[src/rtl/display_scan_ctrl_pkg.sv]
// -----------------------------------------------------------------------------
// display_pkg
// Shared types and constants for the score display path: the converter state
// encoding, the largest displayable value, the blank anode pattern and the
// double-dabble nibble correction.
// -----------------------------------------------------------------------------
package display_pkg;

   // Converter sequence: wait for a request, shift VALUE_W times, then publish.
   typedef enum logic [1:0] {
      IDLE   = 2'd0,
      SHIFT  = 2'd1,
      COMMIT = 2'd2
   } conv_state_t;

   // Four decimal digits cannot show more than this.
   localparam int unsigned MAX_VALUE = 9999;

   // All anodes released (active-low), used for a blanked slot.
   localparam logic [3:0] AN_OFF = 4'b1111;

   // Double-dabble correction: a nibble of 5 or more would overflow past 9
   // after the next doubling, so it is pre-biased by 3 to carry correctly.
   function automatic logic [3:0] add3_adjust(input logic [3:0] nibble);
      return (nibble >= 4'd5) ? (nibble + 4'd3) : nibble;
   endfunction

endpackage

[src/rtl/display_scan_ctrl_if.sv]
// -----------------------------------------------------------------------------
// display_scan_ctrl_if
// Request/display bundle between the score producer and the display scanner.
//   VALUE  producer -> scanner  binary score
//   LOAD   producer -> scanner  one-cycle convert request
//   BUSY   scanner  -> producer conversion in progress
//   DONE   scanner  -> producer one-cycle pulse when new digits are committed
//   BCD    scanner  -> panel    digit code of the scanned slot
//   AN     scanner  -> panel    active-low anode enables
// The producer side uses modport master, the scanner uses modport slave.
// -----------------------------------------------------------------------------
interface display_scan_ctrl_if #(
   parameter int VALUE_W = 14
);

   logic [VALUE_W-1:0] VALUE;
   logic               LOAD;
   logic               BUSY;
   logic               DONE;
   logic [3:0]         BCD;
   logic [3:0]         AN;

   modport master (
      output VALUE,
      output LOAD,
      input  BUSY,
      input  DONE,
      input  BCD,
      input  AN
   );

   modport slave (
      input  VALUE,
      input  LOAD,
      output BUSY,
      output DONE,
      output BCD,
      output AN
   );

endinterface

[src/rtl/display_scan_ctrl_bin2bcd.sv]
// -----------------------------------------------------------------------------
// bin2bcd_seq
// Sequential double-dabble converter. A LOAD in IDLE captures the saturated
// value, VALUE_W shift cycles build the BCD result, and a single COMMIT cycle
// presents it with o_done high.
//   i_clk    system clock, rising edge
//   i_rst_n  synchronous active-low reset
//   i_value  binary input, clamped to MAX_VALUE
//   i_load   convert request, honoured only in IDLE
//   o_busy   high in SHIFT and COMMIT
//   o_done   high during the COMMIT cycle
//   o_bcd    four BCD nibbles, thousands in [15:12]
// -----------------------------------------------------------------------------
module bin2bcd_seq
   import display_pkg::*;
#(
   parameter int VALUE_W = 14
) (
   input  logic               i_clk,
   input  logic               i_rst_n,
   input  logic [VALUE_W-1:0] i_value,
   input  logic               i_load,
   output logic               o_busy,
   output logic               o_done,
   output logic [15:0]        o_bcd
);

   localparam int STEP_W = (VALUE_W > 1) ? $clog2(VALUE_W) : 1;
   localparam logic [STEP_W-1:0] LAST_STEP = STEP_W'(VALUE_W - 1);

   conv_state_t        r_state;
   conv_state_t        w_state_next;
   logic [VALUE_W-1:0] r_bin;
   logic [VALUE_W-1:0] w_sat;
   logic [15:0]        r_acc;
   logic [15:0]        w_acc_adj;
   logic [STEP_W-1:0]  r_step;

   // ---- state register ------------------------------------------------------
   // NOTE: clocked state uses non-blocking assignments so every register sees
   // the pre-edge values of the others; reset is tested inside the clocked
   // block, making it synchronous.
   always_ff @(posedge i_clk) begin
      if (!i_rst_n) begin
         r_state <= IDLE;
      end else begin
         r_state <= w_state_next;
      end
   end

   // ---- next-state logic ----------------------------------------------------
   // NOTE: every combinational output is given a default before the case so no
   // path leaves it unassigned, which would otherwise infer a latch.
   always_comb begin
      w_state_next = r_state;
      case (r_state)
         IDLE:    if (i_load) w_state_next = SHIFT;
         SHIFT:   if (r_step == LAST_STEP) w_state_next = COMMIT;
         COMMIT:  w_state_next = IDLE;
         default: w_state_next = IDLE;
      endcase
   end

   // ---- state outputs -------------------------------------------------------
   always_comb begin
      o_busy = 1'b0;
      o_done = 1'b0;
      case (r_state)
         SHIFT: begin
            o_busy = 1'b1;
         end
         COMMIT: begin
            o_busy = 1'b1;
            o_done = 1'b1;
         end
         default: begin
            o_busy = 1'b0;
            o_done = 1'b0;
         end
      endcase
   end

   // ---- datapath ------------------------------------------------------------
   // Anything above four digits is shown as 9999 rather than wrapping.
   always_comb begin
      if (32'(i_value) > MAX_VALUE) begin
         w_sat = VALUE_W'(MAX_VALUE);
      end else begin
         w_sat = i_value;
      end
   end

   // Correction is applied to the current accumulator and the shifted result
   // is stored, so add and shift complete within one cycle.
   always_comb begin
      w_acc_adj = {add3_adjust(r_acc[15:12]), add3_adjust(r_acc[11:8]),
                   add3_adjust(r_acc[7:4]),   add3_adjust(r_acc[3:0])};
   end

   always_ff @(posedge i_clk) begin
      if (!i_rst_n) begin
         r_bin  <= '0;
         r_acc  <= '0;
         r_step <= '0;
      end else if (r_state == IDLE) begin
         if (i_load) begin
            r_bin  <= w_sat;
            r_acc  <= '0;
            r_step <= '0;
         end
      end else if (r_state == SHIFT) begin
         // {acc,bin} shifts left as one register: the binary MSB enters the
         // units nibble.
         r_acc  <= {w_acc_adj[14:0], r_bin[VALUE_W-1]};
         r_bin  <= r_bin << 1;
         r_step <= r_step + 1'b1;
      end
   end

   assign o_bcd = r_acc;

endmodule

[src/rtl/display_scan_ctrl.sv]
// -----------------------------------------------------------------------------
// display_scan_ctrl
// Feeds a 4-digit seven-segment decoder: converts a binary score to BCD and
// time-multiplexes the digits, blanking leading zeros by releasing the anode.
//   CLK    system clock, rising edge
//   RST_N  synchronous active-low reset
//   bus    display_scan_ctrl_if.slave: VALUE/LOAD in, BUSY/DONE/BCD/AN out
// Parameters: CLK_HZ, REFRESH_HZ (DIV = CLK_HZ/REFRESH_HZ clocks per digit,
// DIV >= 2), VALUE_W, LZ_BLANK (1 = blank leading zeros, units never blank).
// -----------------------------------------------------------------------------
module display_scan_ctrl
   import display_pkg::*;
#(
   parameter int CLK_HZ     = 100_000_000,
   parameter int REFRESH_HZ = 1000,
   parameter int VALUE_W    = 14,
   parameter bit LZ_BLANK   = 1'b1
) (
   input  logic               CLK,
   input  logic               RST_N,
   display_scan_ctrl_if.slave bus
);

   localparam int DIV   = CLK_HZ / REFRESH_HZ;
   localparam int CNT_W = (DIV > 1) ? $clog2(DIV) : 1;
   localparam logic [CNT_W-1:0] LAST_TICK = CNT_W'(DIV - 1);

   logic              w_busy;
   logic              w_done;
   logic [15:0]       w_bcd;

   logic [3:0][3:0]   r_digits;   // [0] = units ... [3] = thousands
   logic [CNT_W-1:0]  r_tick;
   logic [1:0]        r_idx;
   logic [3:0]        r_bcd;
   logic [3:0]        r_an;

   logic              w_wrap;
   logic [1:0]        w_idx_next;
   logic [3:0]        w_lz;       // [k] = digit k and all higher digits are 0
   logic [3:0]        w_an_next;

   // ---- converter -----------------------------------------------------------
   bin2bcd_seq #(
      .VALUE_W (VALUE_W)
   ) u_bin2bcd (
      .i_clk   (CLK),
      .i_rst_n (RST_N),
      .i_value (bus.VALUE),
      .i_load  (bus.LOAD),
      .o_busy  (w_busy),
      .o_done  (w_done),
      .o_bcd   (w_bcd)
   );

   // The panel keeps showing the previous digits until the converter commits.
   always_ff @(posedge CLK) begin
      if (!RST_N) begin
         r_digits <= '0;
      end else if (w_done) begin
         r_digits <= w_bcd;
      end
   end

   // ---- scan divider and slot selection -------------------------------------
   assign w_wrap     = (r_tick == LAST_TICK);
   assign w_idx_next = r_idx + 2'd1;

   always_comb begin
      w_lz[3] = (r_digits[3] == 4'd0);
      w_lz[2] = w_lz[3] && (r_digits[2] == 4'd0);
      w_lz[1] = w_lz[2] && (r_digits[1] == 4'd0);
      w_lz[0] = w_lz[1] && (r_digits[0] == 4'd0);
   end

   // The units slot stays lit even for a zero score so the panel reads "0".
   always_comb begin
      if (LZ_BLANK && (w_idx_next != 2'd0) && w_lz[w_idx_next]) begin
         w_an_next = AN_OFF;
      end else begin
         w_an_next = ~(4'b0001 << w_idx_next);
      end
   end

   // BCD and AN are registered on the same edge that moves the slot index, so
   // the panel never sees a digit paired with the wrong anode.
   always_ff @(posedge CLK) begin
      if (!RST_N) begin
         r_tick <= '0;
         r_idx  <= 2'd0;
         r_bcd  <= 4'd0;
         r_an   <= 4'b1110;
      end else if (w_wrap) begin
         r_tick <= '0;
         r_idx  <= w_idx_next;
         r_bcd  <= r_digits[w_idx_next];
         r_an   <= w_an_next;
      end else begin
         r_tick <= r_tick + 1'b1;
      end
   end

   assign bus.BUSY = w_busy;
   assign bus.DONE = w_done;
   assign bus.BCD  = r_bcd;
   assign bus.AN   = r_an;

endmodule

[src/flat_wrapper.sv]
// flat-port wrapper written by rule: the top's interface ports become plain ports
module display_scan_ctrl_flat import display_pkg::*;
#(
   parameter int CLK_HZ     = 100_000_000,
   parameter int REFRESH_HZ = 1000,
   parameter int VALUE_W    = 14,
   parameter bit LZ_BLANK   = 1'b1
)
  (CLK, RST_N, bus_VALUE, bus_LOAD, bus_BUSY, bus_DONE, bus_BCD, bus_AN);
  display_scan_ctrl_if #(.VALUE_W(VALUE_W)) bus_i ();
  input  logic CLK;
  input  logic RST_N;
  input wire logic [$bits(bus_i.VALUE)-1:0] bus_VALUE;
  input wire logic [$bits(bus_i.LOAD)-1:0] bus_LOAD;
  output wire logic [$bits(bus_i.BUSY)-1:0] bus_BUSY;
  output wire logic [$bits(bus_i.DONE)-1:0] bus_DONE;
  output wire logic [$bits(bus_i.BCD)-1:0] bus_BCD;
  output wire logic [$bits(bus_i.AN)-1:0] bus_AN;
  assign bus_i.VALUE = bus_VALUE;
  assign bus_i.LOAD = bus_LOAD;
  assign bus_BUSY = bus_i.BUSY;
  assign bus_DONE = bus_i.DONE;
  assign bus_BCD = bus_i.BCD;
  assign bus_AN = bus_i.AN;
  display_scan_ctrl #(.CLK_HZ(CLK_HZ), .REFRESH_HZ(REFRESH_HZ), .VALUE_W(VALUE_W), .LZ_BLANK(LZ_BLANK)) u_core (.CLK(CLK), .RST_N(RST_N), .bus(bus_i));
endmodule
[config.mk]
export PLATFORM = asap7
export DESIGN_NAME = display_scan_ctrl_flat
export DESIGN_NICKNAME = d
export VERILOG_FILES = /design/src/rtl/display_scan_ctrl_pkg.sv /design/src/rtl/display_scan_ctrl_if.sv /design/src/rtl/display_scan_ctrl_bin2bcd.sv /design/src/rtl/display_scan_ctrl.sv /design/src/flat_wrapper.sv
export SDC_FILE = /design/constraint.sdc
export NUM_CORES = 1
export LEC_CHECK = 0
export BUFFER_PORTS_ARGS = -buffer_cell BUFx4_ASAP7_75t_R
export CAP_MARGIN = 20
export CORE_MARGIN = 2.5
export CORE_UTILIZATION = 54
export CORNER = TC
export CTS_CLUSTER_SIZE = 14
export DETAILED_ROUTE_END_ITERATION = 16
export PLACE_DENSITY = 0.79
export SETUP_SLACK_MARGIN = 15.0
export SLEW_MARGIN = 5
export SYNTH_ARGS = -nofsm -noshare
export SYNTH_HDL_FRONTEND = slang
export SYNTH_SLANG_ARGS = --single-unit
[constraint.sdc]
# times in ps, capacitances in fF
create_clock -name CLK -period 250 [get_ports CLK]
set_clock_uncertainty 10 [all_clocks]
set_input_delay 12.5 -clock CLK [delete_from_list [all_inputs] [get_ports CLK]]
set_output_delay 12.5 -clock CLK [all_outputs]
set_load 5 [all_outputs]
Yosys cells after proc, flatten, opt, wreduce, memory -nomap -nowiden
Cells that the tools add are included.

Bits in registers: 79. Logic and storage cells: 73. Input port bits: 17. Output and inout bits: 10.

Shift-type cells: 1. $add $sub $neg: 7. $lt $le $gt $ge: 6. Muxes and demuxes: 24. Bitwise gates (word level): 2. Equal/unequal tests: 6. Reduce and logical (&&, ||, !) cells: 15.

Operators by type and width (count): two-way mux 14 bit (4); two-way mux 16 bit (3); two-way mux 4 bit (8); adder 17 x 1 -> 17 bit (second input constant) (1); equality test 17 bit (second input constant) (1); >= comparator 4 x 3 -> 1 bit (second input constant) (4); logical NOT 4 bit (4); > comparator 14 bit (second input constant) (1); adder 4 x 2 -> 4 bit (second input constant) (3); binary-select mux 4 bit (select 2 bit) (1); adder 4 x 1 -> 4 bit (second input constant) (1); equality test 4 bit (second input constant) (1); logical AND 1 bit (4); two-way mux 2 bit (2); inequality test 2 bit (second input constant) (2); NOT 4 bit (1); one-hot mux 2 bit (2 select lines) (1); AND reduction 2 bit (2); nonzero test 2 bit (2); OR reduction 2 bit (2); << shifter 1 x 2 -> 4 bit (first input constant) (1); adder 3 x 2 -> 3 bit (second input constant) (1); < comparator 2 x 3 -> 1 bit (second input constant) (1); two-way mux 1 bit (3); other kinds (7) (7).

Longest topological paths before layout
Gate-level depths: netlist of run 1.

Word-level depth: 8. Mapped depth: 7. Depth with buffers taken out: 4.

Hierarchy
Synthesis of run 1 repeated with hierarchy kept, for this count alone.

Cell total of the unflattened synthesis: 432. Area total of the unflattened synthesis: 56.293 um2.

Modules (own cells, without submodules): display_scan_ctrl (area each 28.518 um2, cells each 211, times used 1, sequential area each 12.539 um2); bin2bcd_seq (area each 27.775 um2, cells each 221, times used 1, sequential area each 10.498 um2).

Worst setup path after synthesis of run 1
No wires, ideal clock.

Path kind: reg2reg. Start point: register u_core.r_tick[0]. End point: register u_core.r_an[0], in the netlist u_core.bus.AN[0]. Library setup time: 6.8 ps. Setup slack: -30.7 ps. Data arrival time: 264.0 ps. Data required time: 233.2 ps. Path buffers: 2. Period minus slack after synthesis: 280.7 ps. Cell stages (with the launch flop): 7. Path through: DFFHQNx1 -> OR5x1 -> BUFx6f -> OR3x1 -> BUFx6f -> OR5x1 -> OA211x2.

Longest elaborated chain between the ends: 1.

RTL lines: start, declared (RTL line display_scan_ctrl.sv:33) `logic [CNT_W-1:0] r_tick;`; start signal, assigned (RTL line display_scan_ctrl.sv:99) `r_tick <= r_tick + 1'b1;`; equality test 17 bit (RTL line display_scan_ctrl.sv:66) `assign w_wrap = (r_tick == LAST_TICK);`; end signal, assigned (RTL line display_scan_ctrl.sv:97) `r_an <= w_an_next;`; end, declared (RTL line display_scan_ctrl.sv:36) `logic [3:0] r_an;`.

Every way passes these cells. A chain may end at the register's enable or synchronous reset.

Final worst setup path of run 1
Start point: register u_core.r_tick[4]. End point: register u_core.r_tick[5].

Longest elaborated chain between the ends: 2. Elaborated cells between the ends (all ways): 3. Classes of those cells: add/sub: 1; eq/ne: 1; reduce/logical: 1.

RTL lines: branches (longest 2 deep; another with adder 17 x 1 -> 17 bit).

Several ways; the timed one is not identified.

==> results.sh, run 1 <==
export IMPL_status="finished, violations left"
export IMPL_violations="negative setup slack"
export IMPL_cpMaxStageDelayCell="DFFHQNx1"
export IMPL_period_needed_ps=258.0
export IMPL_setup_violations=19
export IMPL_ys_seq_area_share_pct=39.28
export IMPL_final_antenna_net_count=0
export IMPL_syn_cell_area_um2=58.64
export IMPL_min_from="bus_VALUE[11]"
export IMPL_holdPathStages=4
export IMPL_port_buffers=26
export IMPL_vdd_drop_max_mv=3.698
export IMPL_worst_hold_path_type="in2reg"
export IMPL_place_gp_congestion=0.5546
export IMPL_synthCells=459
export IMPL_avgSynthCellArea_um2=0.1278
export IMPL_route_vias_total=4655
export IMPL_root_buffer="BUFx2"
export IMPL_dpl_cell_area_um2=65.19
export IMPL_num_rows=37
export IMPL_path_buf_inv=1
export IMPL_layout_commonest_cell="DFFHQNx1"
export IMPL_r2r_setup_slack_ps=-8
export IMPL_pre_cts_ws_ps=-2.650
export IMPL_final_hold_viol_count=0
export IMPL_overflow=0
export IMPL_hpwl_um=831.6
export IMPL_layout_cells_non_filler=643
export IMPL_wl_per_cell_um=1.924
export IMPL_p_per_area_nw_per_um2=9355
export IMPL_drc=0
export IMPL_slowest_delay_ps=60
export IMPL_fmax_mhz=3875
export IMPL_synth_top_cell_area_share_pct=39.28
export IMPL_initialDrtViolationCount=81
export IMPL_final_cell_mix="DFFHQNx1 (78), INVx1 (65), BUFx3 (56)"
export IMPL_post_route_util_pct=70.41
export IMPL_crit_type="reg2reg"
export IMPL_wl_mm=1.237
export IMPL_synth_cell_type_count=34
export IMPL_async_flop_share_pct=0
export IMPL_maxCapViolCount=0
export IMPL_ys_warn_count=1
export IMPL_cts_tree="done"
export IMPL_p_leak_uw=0.07556
export IMPL_r2r_end="u_core.r_tick[5]"
export IMPL_htreeDepth=3
export IMPL_grt_max_degree=23
export IMPL_syn_to_final_growth_pct=24.37
export IMPL_placed_cells=573
export IMPL_worst_pin_slew_ps=78.41
export IMPL_ios=27
export IMPL_synthFlopType="DFFHQNx1"
export IMPL_cp_required_ps=306
export IMPL_tritoncts_num_buffers=9
export IMPL_grt_setup_unrepaired="true"
export IMPL_grt_usage_pct=5.945
export IMPL_drive_gt1_share_pct=43.06
export IMPL_dieArea_um2=237.8
export IMPL_grt_pass1_wl_mm=1.944
export IMPL_synth_fp_nets=476
export IMPL_path_max_fanout=8
export IMPL_fillCellCount=471
export IMPL_drv_slew=0
export IMPL_hold_slack_ps=5.392
export IMPL_nets=581
export IMPL_start_util_pct=56.62
export IMPL_ys_ff_latch=79
export IMPL_fin_crit_sh_pct=103.2
export IMPL_synthTopCellsByArea="DFFHQNx1 (39%), OA211x2 (7.6%), NAND2x1 (6.4%)"
export IMPL_min_to="u_core.u_bin2bcd.r_bin[11]"
export IMPL_viasPerCell=7.240
export IMPL_ff2ff_path_depth=5
export IMPL_clock_latency_ps=67
export IMPL_cp_top_family="simple AND/OR/NAND/NOR gates"
export IMPL_worstPathArrival_ps=314
export IMPL_yosysTopAreaCell="DFFHQNx1"
export IMPL_worst_slack_ps=-8.047
export IMPL_clk_path_buf_depth=2
export IMPL_antenna_cells=0
export IMPL_finalInstanceArea_um2=72.93
export IMPL_cp_end_kind="register"
export IMPL_coreArea_um2=103.6
export IMPL_die_y_um=15.42
export IMPL_worstPathCellList="OR5x1, OR3x2, OA31x2, BUFx6f, AND2x4"
export IMPL_cts_sinks=79
export IMPL_r2r_start="u_core.r_tick[4]"
export IMPL_die_width_um=15.42
export IMPL_max_slew_margin_rel_pct=75.50
export IMPL_path_clk_slew_ps=35
export IMPL_dr_pass1_iters=4
export IMPL_grt_pass1_vias=4155
export IMPL_start_kind="register"
[layout make-up]
cell class | instances | area, um2 | area share (%)
clock inverters | 2 | 0.1458 | 0.1999
well taps | 74 | 2.158 | 2.959
repair buffers | 124 | 12.03 | 16.49
multi-input cells | 283 | 31.33 | 42.96
clock buffers | 14 | 1.239 | 1.699
inverters | 67 | 2.974 | 4.078
flip-flops and latches | 79 | 23.05 | 31.61
[registers in the layout, indices dropped and copies added, names as in the netlist]
| signal | cells |
|---|---|
| u_core.r_tick | 17 |
| u_core.r_digits | 16 |
| u_core.u_bin2bcd.o_bcd | 16 |
| u_core.u_bin2bcd.r_bin | 14 |
| u_core.bus.AN | 4 |
| u_core.bus.BCD | 4 |
| u_core.u_bin2bcd.r_step | 4 |
| u_core.r_idx | 2 |
| u_core.u_bin2bcd.r_state | 2 |
[kinds of logic after synthesis]
group | after synthesis | synth area share [%]
buffers and inverters | 98 | 9.224
AND/OR/NAND/NOR | 152 | 23.60
flip-flops | 79 | 39.28
XOR/XNOR | 6 | 1.641
AO/OA/AOI/OAI | 124 | 26.26
[worst max path at each step]
| stage | startpoint | end | cells past startpoint |
|---|---|---|---|
| 3_5_place_dp | u_core.r_tick[3] | u_core.bus.AN[1] | 5 |
| 2_1_floorplan | u_core.r_tick[0] | u_core.bus.AN[0] | 6 |
| 6_report | u_core.r_tick[4] | u_core.r_tick[5] | 5 |
| 3_3_place_gp | u_core.r_tick[4] | u_core.r_tick[11] | 5 |
| 5_1_grt | u_core.u_bin2bcd.r_state[0] | bus_BUSY | 5 |
| 4_1_cts | u_core.r_tick[0] | u_core.bus.AN[1] | 5 |
[per-stage QoR]
stage / setup TNS [ps] / power [uW]
6_report: -71.11 / 682.3
3_3_place_gp: 0 / 469.7
5_1_grt: -205.1 / 699.8
3_5_place_dp: -7.880 / 471.0
4_1_cts: -15.11 / 672.8
2_1_floorplan: -409.3 / 453.2
[worst reg2reg max path: cells and delay by family, from the launching register on]
kind / cells / stage delay (ps)
AND/OR/NAND/NOR: 3 / 125
buffers and inverters: 1 / 28
AO/OA/AOI/OAI: 1 / 38
flip-flops: 1 / 60
[layer usage]
layer / up-vias / track usage, % / wire, um
M7: - / 0 / 0
M6: 0 / 0 / 0
M5: 0 / 1.284 / 13
M4: 17 / 2.087 / 114
M3: 260 / 12.18 / 630
M2: 2547 / 13.12 / 479
M1: 1831 / - / -
[repair_timing]
| action | CTS | global route |
|---|---|---|
| hold endpoints to repair | 31 | 2 |
| resized for setup | 21 | 23 |
| pin swaps | 10 | 40 |
| hold buffers | 23 | 2 |
| setup buffers | 13 | 13 |
| gates cloned | 1 | 2 |
| endpoints found under the setup margin | 33 | 61 |
[Yosys cell counts, types with 2 or more instances]
cell type,number
AND2x2,13
AND3x1,22
AND4x1,13
AO21x1,17
AO221x1,5
AO22x1,3
AO31x2,2
AO32x1,19
AOI211x1,5
BUFx2,26
BUFx3,2
BUFx6f,2
DFFHQNx1,79
INVx1,67
NAND2x1,43
NOR2x1,8
OA211x2,38
OA21x2,11
OA31x2,6
OAI21x1,11
OAI22x1,5
OR2x2,12
OR3x1,25
OR4x1,10
OR5x1,2
XNOR2x2,5
[power breakdown]
group	internal (uW)	switching, uW
clock network	78.1	128
logic	49.0	39.7
registers	381	6.53
(Power assumes the default switching activity.)
==> run 2: changes to the inputs <==
PLACE_DENSITY = 0.76   (was 0.79)
clock period = 300 ps   (was 250 ps; I/O delays follow)
==> results.sh, run 2 (synthesis results as in run 1) <==
export IMPL_grt_max_degree=41
export IMPL_path_clk_slew_ps=34
export IMPL_swShare_pct=24.77
export IMPL_initialDrtViolationCount=144
export IMPL_ios=27
export IMPL_cts_sinks=79
export IMPL_coreArea_um2=103.6
export IMPL_cp_required_ps=275
export IMPL_path_max_fanout=16
export IMPL_p_per_area_nw_per_um2=8424
export IMPL_final_antenna_net_count=0
export IMPL_htreeDepth=3
export IMPL_overflow=0
export IMPL_drive_gt1_share_pct=34.44
export IMPL_worst_hold_path_type="in2reg"
export IMPL_regMostFlops="u_core.r_tick"
export IMPL_use_m2_pct=12.52
export IMPL_grt_use_m3_pct=10.47
export IMPL_dieArea_um2=237.8
export IMPL_start_util_pct=56.62
export IMPL_grt_busiest_layer="M2"
export IMPL_vdd_drop_max_mv=4.157
export IMPL_crit_type="reg2out"
export IMPL_wl_per_cell_um=1.884
export IMPL_num_rows=37
export IMPL_clock_latency_ps=65
export IMPL_pwr_share_clk_pct=31.2
export IMPL_dr_pass1_iters=4
export IMPL_post_route_util_pct=63.71
export IMPL_layout_commonest_cell="DFFHQNx1"
export IMPL_cp_end_kind="output port"
export IMPL_worstPathArrival_ps=253
export IMPL_die_y_um=15.42
export IMPL_max_slew_margin_rel_pct=72.11
export IMPL_drc=0
export IMPL_fillCellCount=534
export IMPL_finalSetupTns_ps=0
export IMPL_syn_to_final_growth_pct=12.53
export IMPL_worst_pin_slew_ps=89.24
export IMPL_setup_violations=0
export IMPL_cts_tree="done"
export IMPL_hold_slack_ps=8.306
export IMPL_status="finished, final reports clean"
export IMPL_p_leak_uw=0.06179
export IMPL_fin_crit_sh_pct=92.61
export IMPL_place_gp_congestion=0.5551
export IMPL_die_width_um=15.42
export IMPL_grt_pass1_vias=3834
export IMPL_start_kind="register"
export IMPL_comb_power_share_pct=10.8
export IMPL_grt_setup_unrepaired="true"
export IMPL_maxCapViolCount=0
export IMPL_power_frac_seq_pct=58.1
export IMPL_viasPerCell=7.250
export IMPL_antenna_cells=0
export IMPL_largest_reg_flops=17
export IMPL_final_hold_viol_count=0
export IMPL_tritoncts_num_buffers=9
export IMPL_m4_usage_pct=2.055
export IMPL_route_vias_total=4241
export IMPL_drv_slew=0
export IMPL_grt_pass1_wl_mm=1.778
export IMPL_clk_path_buf_depth=2
export IMPL_p_int_uw=418.1
export IMPL_period_needed_ps=277.8
export IMPL_wl_mm=1.102
export IMPL_switching_power_uw=137.7
export IMPL_root_buffer="BUFx2"
export IMPL_grt_usage_pct=5.485
export IMPL_hpwl_um=772
export IMPL_final_cell_mix="DFFHQNx1 (78), INVx1 (66), NAND2x1 (43)"
export IMPL_port_buffers=26
export IMPL_fmax_mhz=3599
export IMPL_nets=524
==> run 2: power by group through the flow <==
stage | Combinational [uW] | Clock (uW) | Sequential, uW
finish | 59.9 | 173 | 323
global route | 62.7 | 184 | 323
CTS | 57.4 | 175 | 323
detailed placement | 52.3 | 0 | 337
global placement | 51.7 | 0 | 337
floorplan | 40.1 | 0 | 336
==> run 2: area by class of cell <==
class	instances	area, um2	share of cell area [%]
Timing Repair Buffer	68	6.153	9.324
Inverter	67	2.945	4.463
Multi-Input combinational cell	282	30.28	45.89
Clock inverter	2	0.1458	0.2209
Sequential cell	79	23.05	34.93
Tap cell	74	2.158	3.270
Clock buffer	13	1.254	1.900
==> run 2: what timing repair did <==
action | CTS | global route
gates resized for setup | 4 | 2
setup buffers | 1 | 3
setup endpoints to repair | 2 | 8
hold buffers | 20 | 3
pin swaps | 0 | 1
cloned | 1 | 0
endpoints found under the hold margin | 23 | 3
==> run 2: critical path, cell delays in order (launching register included) <==
cell and delay [ps]:
DFFHQNx2 72, BUFx6f 29, AND2x2 30, OR2x2 24, BUFx4 30
==> run 2: metal layers <==
| metal | wire length (um) | vias to the layer above | part of all wire, % |
|---|---|---|---|
| M1 | - | 1715 | - |
| M2 | 441 | 2276 | 40 |
| M3 | 534 | 231 | 48 |
| M4 | 107 | 19 | 9.7 |
| M5 | 18 | 0 | 1.6 |
| M6 | 0 | 0 | 0 |
| M7 | 0 | - | 0 |
==> run 2: final timing paths <==
check                         startpoint  slack (ps)  cells past startpoint                         end
max reg2reg             u_core.r_tick[3]          26                      4           u_core.r_tick[14]
min                        bus_VALUE[12]           8                      4  u_core.u_bin2bcd.r_bin[12]
min reg2reg   u_core.u_bin2bcd.r_bin[13]          42                      1   u_core.u_bin2bcd.o_bcd[0]
max          u_core.u_bin2bcd.r_state[1]          22                      4                    bus_BUSY
==> run 2: through the flow <==
step | setup slack [ps] | power (uW) | cell area, um2 | instances
final | 22.16 | 555.9 | 65.99 | 585
after global routing | 11.43 | 569.9 | 65.99 | 585
after CTS | 16.25 | 555.3 | 65.45 | 579
after detailed placement | 25.58 | 389.1 | 62.31 | 542
after global placement | 30.29 | 388.4 | 62.31 | 542
after floorplan | 19.25 | 376.6 | 58.64 | 459
==> run 3: changes to the inputs <==
BUFFER_PORTS_ARGS = -buffer_cell BUFx2_ASAP7_75t_R   (was -buffer_cell BUFx4_ASAP7_75t_R)
==> results.sh, run 3 (synthesis results as in run 1) <==
export IMPL_drive_gt1_share_pct=36.14
export IMPL_final_cell_mix="DFFHQNx1 (78), INVx1 (65), BUFx2 (62)"
export IMPL_num_rows=37
export IMPL_clock_latency_ps=66
export IMPL_cts_sinks=79
export IMPL_min_from="RST_N"
export IMPL_comb_power_share_pct=10.4
export IMPL_setup_violations=0
export IMPL_port_buffers=26
export IMPL_maxCapViolCount=0
export IMPL_r2r_setup_slack_ps=27
export IMPL_viasPerCell=7.209
export IMPL_layout_commonest_cell="DFFHQNx1"
export IMPL_drv_slew=0
export IMPL_p_leak_uw=0.06213
export IMPL_grt_usage_pct=5.400
export IMPL_coreArea_um2=103.6
export IMPL_final_antenna_net_count=0
export IMPL_clk_path_buf_depth=2
export IMPL_worst_pin_slew_ps=92.63
export IMPL_initialDrtViolationCount=97
export IMPL_cts_tree="done"
export IMPL_path_clk_slew_ps=40
export IMPL_root_buffer="BUFx2"
export IMPL_switching_power_uw=138.9
export IMPL_startpoint="u_core.u_bin2bcd.r_state[1]"
export IMPL_fmax_mhz=3663
export IMPL_p_int_uw=411.0
export IMPL_power_frac_seq_pct=58.7
export IMPL_fillCellCount=523
export IMPL_antenna_cells=0
export IMPL_fin_crit_sh_pct=91.00
export IMPL_final_hold_viol_count=0
export IMPL_p_per_area_nw_per_um2=8299
export IMPL_finalSetupTns_ps=0
export IMPL_layout_cells_non_filler=597
export IMPL_die_y_um=15.42
export IMPL_ios=27
export IMPL_dieArea_um2=237.8
export IMPL_cp_end_kind="output port"
export IMPL_drc=0
export IMPL_wl_mm=1.101
export IMPL_worst_hold_path_type="in2reg"
export IMPL_placed_cells=545
export IMPL_wl_per_cell_um=1.844
export IMPL_start_util_pct=56.62
export IMPL_cp_required_ps=275
export IMPL_crit_type="reg2out"
export IMPL_grt_setup_unrepaired="false"
export IMPL_dr_pass1_iters=4
export IMPL_worstPathArrival_ps=248
export IMPL_swShare_pct=25.26
export IMPL_start_kind="register"
export IMPL_r2r_start="u_core.r_tick[2]"
export IMPL_grt_pass1_vias=3871
export IMPL_holdPathStages=4
export IMPL_regMostFlops="u_core.r_tick"
export IMPL_multi_input_area_um2=30.43
export IMPL_tritoncts_num_buffers=9
export IMPL_seqCellArea_um2=23.05
export IMPL_period_needed_ps=273.0
export IMPL_critPathCapture="bus_BUSY"
export IMPL_pwr_share_clk_pct=30.9
export IMPL_nets=536
export IMPL_die_width_um=15.42
export IMPL_r2r_end="u_core.bus.BCD[0]"
export IMPL_largest_reg_flops=17
export IMPL_path_max_fanout=11
export IMPL_grt_pass1_wl_mm=1.770
export IMPL_overflow=0
export IMPL_vdd_drop_max_mv=3.933
export IMPL_hold_slack_ps=4.514
export IMPL_hpwl_um=772.4
export IMPL_max_slew_margin_rel_pct=71.05
export IMPL_htreeDepth=3
export IMPL_place_gp_congestion=0.5641
export IMPL_syn_to_final_growth_pct=13.00
export IMPL_route_vias_total=4304
export IMPL_ff2ff_path_depth=6
export IMPL_grt_max_degree=44
export IMPL_status="finished, final reports clean"
## run 3: final cells by class
| class | count | area share, % |
|---|---|---|
| multi-input cells | 283 | 45.92 |
| flip-flops and latches | 79 | 34.79 |
| repair buffers | 79 | 9.527 |
| inverters | 67 | 4.466 |
| well taps | 74 | 3.256 |
| clock buffers | 13 | 1.826 |
| clock inverters | 2 | 0.2200 |
## run 3: timing repair
action	in CTS	in global routing
endpoints found under the hold margin	20	0
setup buffers	2	7
pin swaps	0	1
endpoints found under the setup margin	2	1
gates resized for setup	6	3
hold buffers	27	0
gates cloned	0	1
## run 3: worst min-delay path by stage
| stage | endpoint | slack, ps |
|---|---|---|
| after floorplan | u_core.u_bin2bcd.r_bin[7] | 30 |
| after global placement | u_core.u_bin2bcd.o_bcd[0] | 46 |
| after detailed placement | u_core.u_bin2bcd.o_bcd[0] | 46 |
| after CTS | u_core.u_bin2bcd.r_bin[9] | 4 |
| after global routing | u_core.u_bin2bcd.r_bin[9] | 0.7 |
| final | u_core.bus.AN[2] | 5 |
## run 3: stage by stage
step	total power (uW)	utilization (%)	cell area (um2)	setup WS [ps]
CTS	549.3	63.18	65.44	15.68
global route	563.4	63.98	66.27	15.15
detailed placement	386.3	59.63	61.76	33.94
finish	549.9	63.98	66.27	27.01
global placement	385.6	59.63	61.76	37.99
floorplan	376.6	-	58.64	19.25
## run 3: power by group through the flow
stage	clock network (uW)	logic (uW)	registers [uW]
after global placement	0	48.9	337
after CTS	171	55.8	323
after detailed placement	0	49.5	337
final	170	57.4	323
after global routing	180	60.3	323
after floorplan	0	40.1	336
## run 3: critical path, cell delays in order, from the launching register on
cell      delay (ps)
DFFHQNx2          77
INVx2             20
AND2x6            32
OR2x2             24
BUFx2             26
## run 3: routing by layer
metal  GRT usage (%)  vias to the layer above  routed length [um]
M6                 0                        0                   0
M4             1.747                       19                  91
M2             12.08                     2310                 442
M5             1.481                        0                  17
M1                 -                     1740                   -
M3             10.79                      235                 551
M7                 0                        -                   0
